[src/rtl/rr_grant_encoder.sv]
// Round-robin arbiter for 16 requesters with registered index/one-hot grant,
// release on done or dropped request, and a forced release after MAX_HOLD cycles.
module rr_grant_encoder #(
  parameter int N        = 16,
  parameter int IDW      = 4,
  parameter int MAX_HOLD = 8
) (
  input  logic           clk,
  input  logic           rst_n,
  input  logic           enable,
  input  logic [N-1:0]   req,
  input  logic           done,
  output logic           grant_valid,
  output logic [IDW-1:0] grant_id,
  output logic [N-1:0]   grant_onehot,
  output logic           timeout
);

  typedef enum logic {IDLE, GRANT} state_t;

  localparam logic [7:0]     HOLD_LAST = 8'(MAX_HOLD - 1);
  localparam logic [IDW-1:0] ID_LAST   = IDW'(N - 1);
  localparam logic [N-1:0]   ONE_HOT0  = {{(N-1){1'b0}}, 1'b1};

  state_t         state_q;
  logic [IDW-1:0] last_id_q;
  logic [IDW-1:0] grant_id_q;
  logic [N-1:0]   grant_onehot_q;
  logic           grant_valid_q;
  logic           timeout_q;
  logic [7:0]     hold_cnt_q;

  logic [IDW-1:0] win_id_d;
  logic           win_found_d;
  logic           holder_req;
  logic           forced;
  logic           release_d;

  // Search starts one past the last winner; the IDW-bit add wraps mod 16.
  always_comb begin : winner_search
    logic [IDW-1:0] idx;
    win_id_d    = '0;
    win_found_d = 1'b0;
    idx         = '0;
    for (int k = 1; k <= N; k++) begin
      idx = last_id_q + IDW'(k);
      if (!win_found_d && req[idx]) begin
        win_found_d = 1'b1;
        win_id_d    = idx;
      end
    end
  end

  assign holder_req = req[grant_id_q];
  assign forced     = (hold_cnt_q == HOLD_LAST);
  assign release_d  = done | ~holder_req | forced;

  always_ff @(posedge clk or negedge rst_n) begin
    if (!rst_n) begin
      state_q        <= IDLE;
      last_id_q      <= ID_LAST;
      hold_cnt_q     <= '0;
      grant_valid_q  <= 1'b0;
      grant_id_q     <= '0;
      grant_onehot_q <= '0;
      timeout_q      <= 1'b0;
    end else begin
      timeout_q <= 1'b0;
      case (state_q)
        IDLE: begin
          if (enable && win_found_d) begin
            state_q        <= GRANT;
            grant_valid_q  <= 1'b1;
            grant_id_q     <= win_id_d;
            grant_onehot_q <= ONE_HOT0 << win_id_d;
            last_id_q      <= win_id_d;
            hold_cnt_q     <= '0;
          end
        end
        GRANT: begin
          if (release_d) begin
            state_q        <= IDLE;
            grant_valid_q  <= 1'b0;
            grant_id_q     <= '0;
            grant_onehot_q <= '0;
            // A done or a dropped request on the same cycle masks the timeout.
            timeout_q      <= forced & ~done & holder_req;
          end else if (hold_cnt_q != HOLD_LAST) begin
            hold_cnt_q <= hold_cnt_q + 8'd1;
          end
        end
        default: state_q <= IDLE;
      endcase
    end
  end

  assign grant_valid  = grant_valid_q;
  assign grant_id     = grant_id_q;
  assign grant_onehot = grant_onehot_q;
  assign timeout      = timeout_q;

endmodule
[config.mk]
export PLATFORM = ihp-sg13g2
export DESIGN_NAME = rr_grant_encoder
export DESIGN_NICKNAME = d
export VERILOG_FILES = /design/src/rtl/rr_grant_encoder.sv
export SDC_FILE = /design/constraint.sdc
export NUM_CORES = 1
export LEC_CHECK = 0
export BUFFER_PORTS_ARGS = -buffer_cell sg13g2_buf_2
export CORE_ASPECT_RATIO = 1.5
export CORE_MARGIN = 24
export CORE_UTILIZATION = 49
export DETAILED_ROUTE_END_ITERATION = 10
export PLACE_DENSITY = 0.7
export SETUP_SLACK_MARGIN = 0.15
export SLEW_MARGIN = 30
export SYNTH_ARGS = -nofsm -noshare
export SYNTH_HDL_FRONTEND = slang
export SYNTH_SLANG_ARGS = --single-unit
[constraint.sdc]
create_clock -name clk -period 2.2 [get_ports clk]
set_clock_uncertainty 0.1 [all_clocks]
set_input_delay 0.22 -clock clk [delete_from_list [all_inputs] [get_ports clk]]
set_output_delay 0.22 -clock clk [all_outputs]
set_load 0.01 [all_outputs]
== Yosys cells after proc, flatten, opt, wreduce, memory -nomap -nowiden ==
Cells that the tools add are included.

* Bits of input ports: 20
* Bits in registers: 35
* Logic and storage cells: 172

* Magnitude comparators: 17
* Bitwise gates (word level): 7
* Shift operators: 1
* Mux-type cells: 84
* Reductions and logical operators: 34
* Equality and inequality tests: 6
* Add/subtract/negate cells: 16

{| class="wikitable"
|+ Operators by type and width
! cell !! count
|-
| 4-bit by 5-bit less-than comparator with 1-bit output, second input constant || 17
|-
| 4-bit 2-to-1 mux || 18
|-
| 1-bit binary-select mux with 4-bit select || 17
|-
| 1-bit 2-to-1 mux || 39
|-
| 4-bit adder, second input constant || 8
|-
| 16-bit 2-to-1 mux || 2
|-
| 16-bit one-hot mux with 2 select lines || 1
|-
| 8-bit 2-to-1 mux || 3
|-
| 4-bit by 3-bit adder with 4-bit output, second input constant || 4
|-
| 1-bit logical AND || 16
|-
| 8-bit one-hot mux with 2 select lines || 1
|-
| 1-bit by 4-bit left shift with 16-bit output, first input constant || 1
|-
| 1-bit zero test || 15
|-
| 4-bit by 2-bit adder with 4-bit output, second input constant || 2
|-
| 8-bit by 1-bit adder with 8-bit output, second input constant || 1
|-
| 8-bit by 3-bit == test with 1-bit output, second input constant || 1
|-
| 8-bit by 3-bit != test with 1-bit output, second input constant || 1
|-
| 4-bit one-hot mux with 2 select lines || 1
|-
| 4-bit by 1-bit adder with 4-bit output, second input constant || 1
|-
| 2-bit by 1-bit != test with 1-bit output, second input constant || 2
|-
| 2-bit != test, second input constant || 2
|-
| 1-bit one-hot mux with 2 select lines || 2
|-
| 2-bit AND reduction || 2
|-
| 1-bit NOT || 3
|-
| 3 further kinds || 5
|}

== Logic depth before layout (Yosys ltp) ==
Gate-level depths: netlist of the first run.

* Depth in word-level cells: 52
* Mapped depth: 18
* Mapped depth without buffers: 10

== Worst setup path before layout of the first run ==
Ideal clock, no wire load.

* Kind: reg-to-reg
* Start point: register last_id_q[1]
* End point: register grant_onehot_q[11], in the netlist grant_onehot[11]
* Setup time: 132 ps
* Required time: 1968 ps
* Data arrival time: 2048 ps
* Slack: -80 ps
* Period minus slack after synthesis: 2280 ps
* Stages on the path, launching flop included: 17
* Path through: dfrbpq_1 > buf_16 > buf_16 > mux2_2 > mux4_1 > or3_1 > a22oi_1 > and4_1 > buf_4 > nand4_1 > and2_1 > buf_4 > nor2_2 > buf_4 > buf_8 > nand2_1 > o21ai_1

* Cells in the longest elaborated chain, start to end: 52
* Elaborated cells between the ends (all ways): 115

{| class="wikitable"
|+ RTL lines
! what !! line !! RTL
|-
| start: declaration || 26 || <nowiki>logic [IDW-1:0] last_id_q;</nowiki>
|-
| start signal: assignment || 76 || <nowiki>last_id_q <= win_id_d;</nowiki>
|-
| 4-bit by 1-bit adder with 4-bit output || 46 || <nowiki>idx = last_id_q + IDW'(k);</nowiki>
|-
| 1-bit binary-select mux with 4-bit select || 47 || <nowiki>if (!win_found_d && req[idx]) begin</nowiki>
|-
| 1-bit 2-to-1 mux (not written as such) || 47 ||
|-
| 1-bit 2-to-1 mux || 47 ||
|-
| 1-bit zero test || 47 ||
|-
| 1-bit logical AND || 47 ||
|-
| 1-bit 2-to-1 mux || 47 ||
|-
| 1-bit zero test || 47 ||
|-
| [36 not listed] || - ||
|-
| 1-bit logical AND || 47 ||
|-
| 1-bit 2-to-1 mux || 47 ||
|-
| 1-bit zero test || 47 ||
|-
| 1-bit logical AND || 47 ||
|-
| 4-bit 2-to-1 mux / 1-bit 2-to-1 mux (equally long branches) || 47 ||
|-
| 1-bit by 4-bit left shift with 16-bit output / 1-bit logical AND (equally long branches) || 75, 71 ||
|-
| 16-bit 2-to-1 mux / 2-bit != test (equally long branches) || - ||
|-
| 16-bit one-hot mux with 2 select lines / 2-bit AND reduction (equally long branches) || - ||
|-
| end signal: assignment || 75 || <nowiki>grant_onehot_q <= ONE_HOT0 << win_id_d;</nowiki>
|-
| end: declaration || 28 || <nowiki>logic [N-1:0] grant_onehot_q;</nowiki>
|}

Parallel ways exist; a longest one is shown, timed or not. The select of a mux whose other input is x is not followed.
A chain may end at the register's enable or synchronous reset.

== Final worst setup path of the first run ==
* Start point: register last_id_q[1]
* End point: register grant_onehot_q[6], in the netlist grant_onehot[6]

Same word-level chain as after synthesis.

==> results of run 1 <==
-- area by class of cell --
type | count | area share [%]
clock inverter | 5 | 0.277
clock buffer | 9 | 2.16
sequential | 35 | 17.5
timing repair buffer | 309 | 27.6
multi-input combinational | 408 | 51.8
inverter | 13 | 0.738
-- stage by stage --
step	worst slack (ns)	hold slack [ns]	util, %	area [µm²]	setup TNS, ns
floorplan	-0.0444	0.187	-	7560	-0.474
detailed placement	-0.209	0.175	60.8	9030	-4.96
global route	-0.376	0.132	66.2	9830	-10.30
CTS	-0.159	0.138	65.4	9710	-3.77
finish	-0.215	0.137	66.2	9830	-5.49
global placement	-0.162	0.171	60.8	9030	-3.49
-- critical path: stages, from the launching register on --
cell	delay, ns
dfrbpq_2	0.22
buf_8	0.10
buf_16	0.08
and2_2	0.11
xnor2_1	0.13
mux2_1	0.21
o21ai_1	0.19
and4_1	0.21
buf_2	0.09
nand4_1	0.20
buf_1	0.12
buf_1	0.06
nand3_1	0.06
a221oi_1	0.11
a21o_2	0.19
o21ai_1	0.10
-- cells in the final DEF, fill, tap and decap left out, drive strengths merged, types with 13 or more instances in the layout --
cell,netlist,final
inv,13,18
o21ai,41,41
mux2,56,56
nor3,15,15
and2,18,18
a21o,16,16
nand2b,19,19
a22oi,17,17
dfrbpq,35,35
buf,48,318
nand2,35,35
xnor2,13,13
nand3,28,28
nor2,38,38
mux4,18,18
a21oi,29,29
-- Yosys cell counts (5+ instances only) --
cell / n
a21oi_1: 28
and4_1: 8
and2_1: 18
mux2_1: 52
buf_1: 24
and3_1: 8
or2_1: 5
buf_2: 9
mux4_1: 18
buf_16: 8
nand2b_1: 19
nor3_1: 13
xnor2_1: 13
nor2_1: 35
or3_1: 5
nand3_1: 28
nand4_1: 11
nand2_1: 35
nor2b_1: 7
buf_4: 5
o21ai_1: 41
dfrbpq_1: 35
a22oi_1: 17
a21o_1: 16
inv_1: 13
a221oi_1: 10
-- repair_timing --
item                       4_1_cts  5_1_grt
setup buffers                   38       10
setup endpoints to repair       34       34
resized for setup               41       16
pin swaps                       44       39
-- state kept, by name (all words and copies together), names as in the netlist --
signal	flops
grant_valid	1
grant_id	4
grant_onehot	16
hold_cnt_q	8
state_q	1
last_id_q	4
timeout	1
-- cell families (layout without fill, tap and decap cells) --
family | Yosys count | in the layout
compound gates | 113 | 113
flops | 35 | 35
xor+xnor | 14 | 14
buf+inv | 61 | 336
mux | 74 | 74
simple gates | 207 | 207
-- how the worst max path moves through the flow --
stage          cells past startpoint                     start                      endpoint
5_1_grt                           13  last_id_q[1]$_DFFE_PN1P_   grant_onehot[3]$_DFFE_PN0P_
3_5_place_dp                      14  last_id_q[0]$_DFFE_PN1P_   grant_onehot[0]$_DFFE_PN0P_
4_1_cts                           14  last_id_q[1]$_DFFE_PN1P_   grant_onehot[3]$_DFFE_PN0P_
6_report                          15  last_id_q[1]$_DFFE_PN1P_   grant_onehot[6]$_DFFE_PN0P_
3_3_place_gp                      12  last_id_q[1]$_DFFE_PN1P_  grant_onehot[14]$_DFFE_PN0P_
2_1_floorplan                     17  last_id_q[1]$_DFFE_PN1P_  grant_onehot[11]$_DFFE_PN0P_
-- layer usage --
metal | track usage (%) | part of all wire, % | vias to the layer above
Metal5 | 0 | 0 | -
Metal2 | 27.7 | 49 | 2358
Metal1 | - | - | 2448
Metal3 | 10.8 | 34 | 433
Metal4 | 2.63 | 17 | 2
==> impl_metrics.env, run 1 <==
export IMPL_status="complete, but fails checks"
export IMPL_violations="negative setup slack"
export IMPL_n_antenna_cell=0
export IMPL_crit_arrival_ns=2.35
export IMPL_worst_r2r_cell_count=15
export IMPL_grt_max_degree=9
export IMPL_multi_input_area_um2=5090
export IMPL_dp_cells=717
export IMPL_syn_area_per_cell_um2=14.9
export IMPL_grt_pass1_vias=4724
export IMPL_wl_metal3_mm=7.12
export IMPL_register_area_um2=1720
export IMPL_dieArea_um2=29800
export IMPL_grt_total_usage_pct=9.71
export IMPL_die_h_um=200
export IMPL_h_tree_depth=3
export IMPL_min_path_type="in -> async"
export IMPL_critPathKind="reg -> reg"
export IMPL_synth_compound_area_share_pct=15.6
export IMPL_syn2layout_area_growth_pct=30.6
export IMPL_drcViolationCount=0
export IMPL_period_minus_slack_ns=2.42
export IMPL_fin_crit_sh_pct=110
export IMPL_dr_pass1_iters=5
export IMPL_syn_num_nets=524
export IMPL_ff2ff_setup_slack_ns=-0.22
export IMPL_rsz0062_at_grt="yes"
export IMPL_maxCapViolations=0
export IMPL_synthTopCellsByArea="dfrbpq_1, mux2_1, mux4_1"
export IMPL_synth_comb_area_leader="simple AND/OR/NAND/NOR gates"
export IMPL_netlist_area_um2=7530
export IMPL_drt_metal2_wl_mm=10.4
export IMPL_cts_tree="built"
export IMPL_muxShareOfSynthArea_pct=22.7
export IMPL_fin_ws_ns=-0.215
export IMPL_reg2reg_from="last_id_q[1]$_DFFE_PN1P_"
export IMPL_path_clk_slew_ns=0.03
export IMPL_dp_hpwl_mm=17.2
export IMPL_ios=42
export IMPL_synth_warnings=1
export IMPL_antenna_found_initial=0
export IMPL_max_freq_mhz=414
export IMPL_slew_viol_final=0
export IMPL_ys_types=36
export IMPL_die_w_um=149
export IMPL_ant_nets=0
export IMPL_cts_num_sinks=35
export IMPL_gp_congestion=0.554
export IMPL_final_cells=779
export IMPL_synth_main_ff_cell="dfrbpq_1"
export IMPL_hold_violations=0
export IMPL_vias=5241
export IMPL_worstPathRequired_ns=2.14
export IMPL_drive_gt1_share_pct=18.7
export IMPL_fill_cells=790
export IMPL_r2r_end="grant_onehot[6]$_DFFE_PN0P_"
export IMPL_setup_viol=34
export IMPL_crit_fanout=8
export IMPL_numCtsBuffers=9
export IMPL_grt_overflow=0
export IMPL_drv_fanout=0
export IMPL_wl_mm=21.0
export IMPL_end_kind="flop"
export IMPL_final_nets=796
export IMPL_core_um2=14900
export IMPL_slew_headroom_pct=88.3
export IMPL_synth_simple_area_share_pct=25.5
export IMPL_port_buffers=41
export IMPL_insertion_delay_ns=0.17
export IMPL_hold_buffers=0
export IMPL_clk_path_buf_depth=2
export IMPL_dr_wl_metal4_mm=3.50
export IMPL_start_util_pct=50.7
export IMPL_start_kind="flop"
export IMPL_grt_pass1_wl_mm=32.4
export IMPL_yosysTopAreaCellShare_pct=22.8
export IMPL_synth_xor_area_share_pct=2.70
export IMPL_ys_seq_area_share_pct=22.8
export IMPL_wl_per_cell_um=27.0
export IMPL_vias_per_cell=6.73
export IMPL_syn_inst=504
export IMPL_tightest_slew_ns=0.293
export IMPL_drt_iter0_drc=653
export IMPL_ys_ff_latch=35
export IMPL_tapCellCount=0
export IMPL_ctsRootBufferMaster="buf_8"
export IMPL_rows=39
export IMPL_synth_top_area_cell="dfrbpq_1"
Power of run 1 is left out: the tool's default activity adds up to more than one toggle a clock period on the data nets, which glitch-free logic cannot reach.
==> run 2, diff against run 1 <==
--- a/config.mk
+++ b/config.mk
@@ -8,9 +8,10 @@
 export BUFFER_PORTS_ARGS = -buffer_cell sg13g2_buf_2
 export CORE_ASPECT_RATIO = 1.5
 export CORE_MARGIN = 24
-export CORE_UTILIZATION = 49
+export CORE_UTILIZATION = 55
 export DETAILED_ROUTE_END_ITERATION = 10
-export PLACE_DENSITY = 0.7
+export MAX_ROUTING_LAYER = Metal4
+export PLACE_DENSITY = 0.77
 export SETUP_SLACK_MARGIN = 0.15
 export SLEW_MARGIN = 30
 export SYNTH_ARGS = -nofsm -noshare
==> run 2 against run 1 <==
Effect of this change:
- the flow still finishes with violations (negative setup slack)
- hold slack improved by 0.0088 ns
- non-clock buffer count fell by 17
- sequential cell count did not move
- setup slack got worse by 0.15 ns
- global-route usage rose by 4.6 points
- fmax fell by 5.9%
- die area fell by 7.9%
- first-iteration DRC count fell by 1.5%
- count of clock-buffer cells in the layout did not move
- register-to-register slack got worse by 0.15 ns
- largest cell class unchanged
==> impl_metrics.env, run 2 (synthesis results as in run 1) <==
export IMPL_dp_cells=710
export IMPL_dr_pass1_iters=5
export IMPL_final_nets=779
export IMPL_n_antenna_cell=0
export IMPL_maxCapViolations=0
export IMPL_path_clk_slew_ns=0.03
export IMPL_drv_fanout=0
export IMPL_setup_viol=34
export IMPL_clk_path_buf_depth=2
export IMPL_grt_pass1_wl_mm=31.8
export IMPL_hold_buffers=0
export IMPL_final_cells=762
export IMPL_vias=5353
export IMPL_ios=42
export IMPL_tapCellCount=0
export IMPL_final_cell_mix="buf_1, buf_2, mux2_1, o21ai_1, nand2_1"
export IMPL_die_h_um=191
export IMPL_numCtsBuffers=9
export IMPL_ant_nets=0
export IMPL_wl_per_cell_um=28.5
export IMPL_crit_arrival_ns=2.50
export IMPL_grt_total_usage_pct=14.3
export IMPL_min_path_type="in -> async"
export IMPL_rows=37
export IMPL_period_minus_slack_ns=2.57
export IMPL_gp_congestion=0.736
export IMPL_die_w_um=144
export IMPL_grt_overflow=0
export IMPL_insertion_delay_ns=0.17
export IMPL_place_area_um2=8880
export IMPL_critPathKind="reg -> reg"
export IMPL_worstPathRequired_ns=2.14
export IMPL_vias_per_cell=7.02
export IMPL_tightest_slew_ns=0.283
export IMPL_max_freq_mhz=390
export IMPL_hold_violations=0
export IMPL_fill_cells=604
export IMPL_dieArea_um2=27500
export IMPL_grt_max_degree=9
export IMPL_cts_num_sinks=35
export IMPL_h_tree_depth=3
export IMPL_syn2layout_area_growth_pct=28.8
export IMPL_start_util_pct=56.3
export IMPL_rsz0062_at_grt="yes"
export IMPL_grt_pass1_vias=4649
export IMPL_slew_viol_final=0
export IMPL_start_kind="flop"
export IMPL_final_common_cell="buf_1"
export IMPL_crit_fanout=6
export IMPL_fin_ws_ns=-0.366
export IMPL_core_um2=13400
export IMPL_wl_mm=21.7
export IMPL_fin_crit_sh_pct=117
export IMPL_port_buffers=41
export IMPL_end_kind="flop"
export IMPL_drt_iter0_drc=643
export IMPL_status="complete, but fails checks"
export IMPL_ctsRootBufferMaster="buf_8"
export IMPL_antenna_found_initial=0
export IMPL_design_area_um2=9690
export IMPL_violations="negative setup slack"
export IMPL_drive_gt1_share_pct=18.0
export IMPL_slew_headroom_pct=88.7
export IMPL_drcViolationCount=0
export IMPL_largest_reg_flops=16
export IMPL_dp_hpwl_mm=17.3
export IMPL_cts_tree="built"
==> run 2: per-layer routing <==
metal / up-vias / routed length [µm] / global-route usage, %
Metal1: 2404 / - / -
Metal2: 2432 / 10600 / 30.1
Metal3: 517 / 7030 / 11.1
Metal4: 0 / 4040 / 2.68
Metal5: - / 0 / -
==> run 2: repair_timing <==
item / CTS / global route
gates resized for setup: 37 / 18
hold endpoints to repair: 0 / 0
pin swaps: 38 / 23
setup buffers: 25 / 13
endpoints found under the setup margin: 34 / 34
==> run 2: through the flow <==
step	utilization (%)	hold slack (ns)	worst slack [ns]	setup TNS (ns)
floorplan	-	0.187	-0.0444	-0.474
detailed placement	66.5	0.175	-0.337	-8.44
CTS	71.0	0.134	-0.260	-6.22
finish	72.6	0.146	-0.366	-9.61
global placement	66.5	0.171	-0.252	-6.53
global route	72.6	0.141	-0.502	-13.90
==> run 2: critical path, stage by stage (launching register included) <==
cell      delay [ns]
dfrbpq_2        0.24
buf_8           0.11
buf_1           0.09
mux2_1          0.20
mux2_1          0.15
a221oi_1        0.16
buf_2           0.12
mux2_2          0.15
and4_1          0.19
buf_2           0.10
nand3_1         0.12
and3_1          0.13
a22oi_1         0.18
buf_2           0.16
or3_1           0.14
o21ai_1         0.08
==> run 2: area by class of cell <==
type	instances	area, µm²	area share, %
Multi-Input combinational cell	408	5090	52.5
Timing Repair Buffer	292	2580	26.6
Sequential cell	35	1720	17.7
Clock buffer	9	212	2.19
Inverter	13	70.8	0.730
Clock inverter	5	27.2	0.281
==> run 2: worst paths after layout <==
kind / startpoint / to / depth (start not counted) / slack [ns]
worst min register to register: grant_onehot[2]$_DFFE_PN0P_ / grant_onehot[2]$_DFFE_PN0P_ / 2 / 0.18
worst max register to register: last_id_q[1]$_DFFE_PN1P_ / grant_onehot[10]$_DFFE_PN0P_ / 15 / -0.37
min in group clk: grant_onehot[2]$_DFFE_PN0P_ / grant_onehot[2]$_DFFE_PN0P_ / 2 / 0.18
worst max-delay path: last_id_q[1]$_DFFE_PN1P_ / grant_onehot[10]$_DFFE_PN0P_ / 15 / -0.37
max in group asynchronous: rst_n / grant_onehot[12]$_DFFE_PN0P_ / 3 / 1.34
worst min-delay path: rst_n / hold_cnt_q[7]$_DFFE_PN0P_ / 1 / 0.15
Power of run 2 is left out for the same reason.
==> run 3, diff against run 2 <==
--- a/config.mk
+++ b/config.mk
@@ -7,7 +7,6 @@
 export LEC_CHECK = 0
 export BUFFER_PORTS_ARGS = -buffer_cell sg13g2_buf_2
 export CORE_ASPECT_RATIO = 1.5
-export CORE_MARGIN = 24
 export CORE_UTILIZATION = 55
 export DETAILED_ROUTE_END_ITERATION = 10
 export MAX_ROUTING_LAYER = Metal4
==> run 3 against run 2 <==
Effect of this change:
- the run still ends with negative setup slack unresolved
- hold slack better by 0.033 ns
- cell area is 4.4% higher
- first-iteration DRC count is 7.2% lower
- register-to-register slack worse by 0.03 ns
- critical path depth is 6 higher
- setup slack worse by 0.030 ns
- sequential cell count stayed put
- via count is 5.0% higher
- global-route usage is 4.0 points higher
- utilization is 3.6 points higher
- non-clock buffer count is 28 higher
- fmax is 1.2% lower
- largest cell class unchanged
==> impl_metrics.env, run 3 (synthesis results as in run 1) <==
export IMPL_status="complete, but fails checks"
export IMPL_violations="negative setup slack"
export IMPL_dr_wl_metal4_mm=5.25
export IMPL_tightest_slew_ns=0.294
export IMPL_vias_per_cell=7.11
export IMPL_critPathKind="reg -> reg"
export IMPL_maxCapViolations=0
export IMPL_dp_cells=704
export IMPL_grt_total_usage_pct=18.3
export IMPL_path_clk_slew_ns=0.03
export IMPL_period_minus_slack_ns=2.60
export IMPL_start_kind="flop"
export IMPL_insertion_delay_ns=0.17
export IMPL_slew_headroom_pct=88.3
export IMPL_n_antenna_cell=0
export IMPL_rows=37
export IMPL_clk_path_buf_depth=2
export IMPL_final_util_pct=76.1
export IMPL_final_cells=790
export IMPL_grt_pass1_wl_mm=34.0
export IMPL_drt_metal2_wl_mm=10.4
export IMPL_port_buffers=41
export IMPL_routed_top_layer="Metal4"
export IMPL_place_ws_ns=-0.578
export IMPL_ios=42
export IMPL_min_path_type="in -> reg"
export IMPL_wl_metal3_mm=7.24
export IMPL_die_w_um=131
export IMPL_grt_max_degree=9
export IMPL_dp_hpwl_mm=16.3
export IMPL_numCtsBuffers=9
export IMPL_grt_overflow=0
export IMPL_drive_gt1_share_pct=19.4
export IMPL_wl_mm=22.9
export IMPL_final_common_cell="buf_1"
export IMPL_ff2ff_setup_slack_ns=-0.40
export IMPL_drcViolationCount=0
export IMPL_start_util_pct=56.6
export IMPL_drv_fanout=0
export IMPL_core_um2=13300
export IMPL_hold_violations=0
export IMPL_gp_congestion=0.721
export IMPL_final_cell_mix="buf_1, buf_2, mux2_1, o21ai_1, nand2_1"
export IMPL_ant_nets=0
export IMPL_grt_pass1_vias=4982
export IMPL_dieArea_um2=23300
export IMPL_setup_viol=34
export IMPL_ctsRootBufferMaster="buf_8"
export IMPL_syn2layout_area_growth_pct=34.4
export IMPL_die_h_um=178
export IMPL_worstPathRequired_ns=2.13
export IMPL_final_nets=807
export IMPL_slew_viol_final=0
export IMPL_dr_pass1_iters=5
export IMPL_hold_buffers=0
export IMPL_vias=5620
export IMPL_largest_reg_flops=16
export IMPL_cts_num_sinks=35
export IMPL_wl_per_cell_um=29.0
export IMPL_tapCellCount=0
export IMPL_fin_crit_sh_pct=118
export IMPL_h_tree_depth=3
export IMPL_crit_fanout=8
export IMPL_fin_ws_ns=-0.396
export IMPL_cts_tree="built"
export IMPL_crit_arrival_ns=2.53
export IMPL_max_freq_mhz=385
export IMPL_end_kind="flop"
export IMPL_drt_iter0_drc=597
export IMPL_antenna_found_initial=0
export IMPL_rsz0062_at_grt="yes"
-- run 3: cell count changes in the layout (fill, tap and decap cells not counted), sizes merged --
cell	previous run	this run
buf	301	329
-- run 3: critical path, cell delays in order, from the launching register on --
cell and delay (ns):
dfrbpq_2 0.22, buf_8 0.10, buf_16 0.07, xor2_1 0.12
buf_1 0.10, buf_2 0.08, buf_2 0.08, buf_2 0.08
buf_2 0.07, buf_2 0.07, buf_1 0.07, buf_2 0.08
nand3_1 0.06, nand3_1 0.10, a21o_1 0.12, a21o_1 0.13
a221oi_1 0.18, buf_2 0.14, buf_2 0.08, nand3_1 0.09
or3_2 0.23, o21ai_1 0.10
-- run 3: what timing repair did --
item	4_1_cts	5_1_grt
gates cloned	0	0
setup buffers	49	23
pin swaps	33	45
gates resized for setup	39	30
setup endpoints to repair	34	34
-- run 3: layout make-up --
class / count / area (µm²)
flip-flops and latches: 35 / 1720
inverters: 13 / 72.6
repair buffers: 320 / 2980
multi-input cells: 408 / 5110
clock buffers: 9 / 212
clock inverters: 5 / 27.2
fillers: 541 / 3170
-- run 3: metrics by stage --
stage	hold slack (ns)	area (µm²)	setup TNS, ns
CTS	0.179	9770	-4.58
global placement	0.173	8910	-4.65
floorplan	0.187	7560	-0.474
global route	0.188	10100	-14.04
finish	0.179	10100	-10.48
detailed placement	0.176	8920	-16.22
-- run 3: metal layers --
| metal | GRT usage, % | up-vias |
|---|---|---|
| Metal3 | 13.2 | 634 |
| Metal4 | 6.06 | 0 |
| Metal2 | 37.7 | 2523 |
| Metal5 | - | - |
| Metal1 | - | 2463 |
-- run 3: path summary, 6_finish.rpt --
check                                        startpoint                            to  cells after the start
setup / recovery               last_id_q[1]$_DFFE_PN1P_   grant_onehot[0]$_DFFE_PN0P_                     21
hold / removal                                     done             timeout$_DFF_PN0_                      3
setup reg to reg               last_id_q[1]$_DFFE_PN1P_   grant_onehot[0]$_DFFE_PN0P_                     21
hold reg to reg            grant_onehot[11]$_DFFE_PN0P_  grant_onehot[11]$_DFFE_PN0P_                      2
max in group asynchronous                         rst_n  grant_onehot[12]$_DFFE_PN0P_                      3
min in group asynchronous                         rst_n       grant_id[2]$_DFFE_PN0P_                      1
Power of run 3 is left out for the same reason.
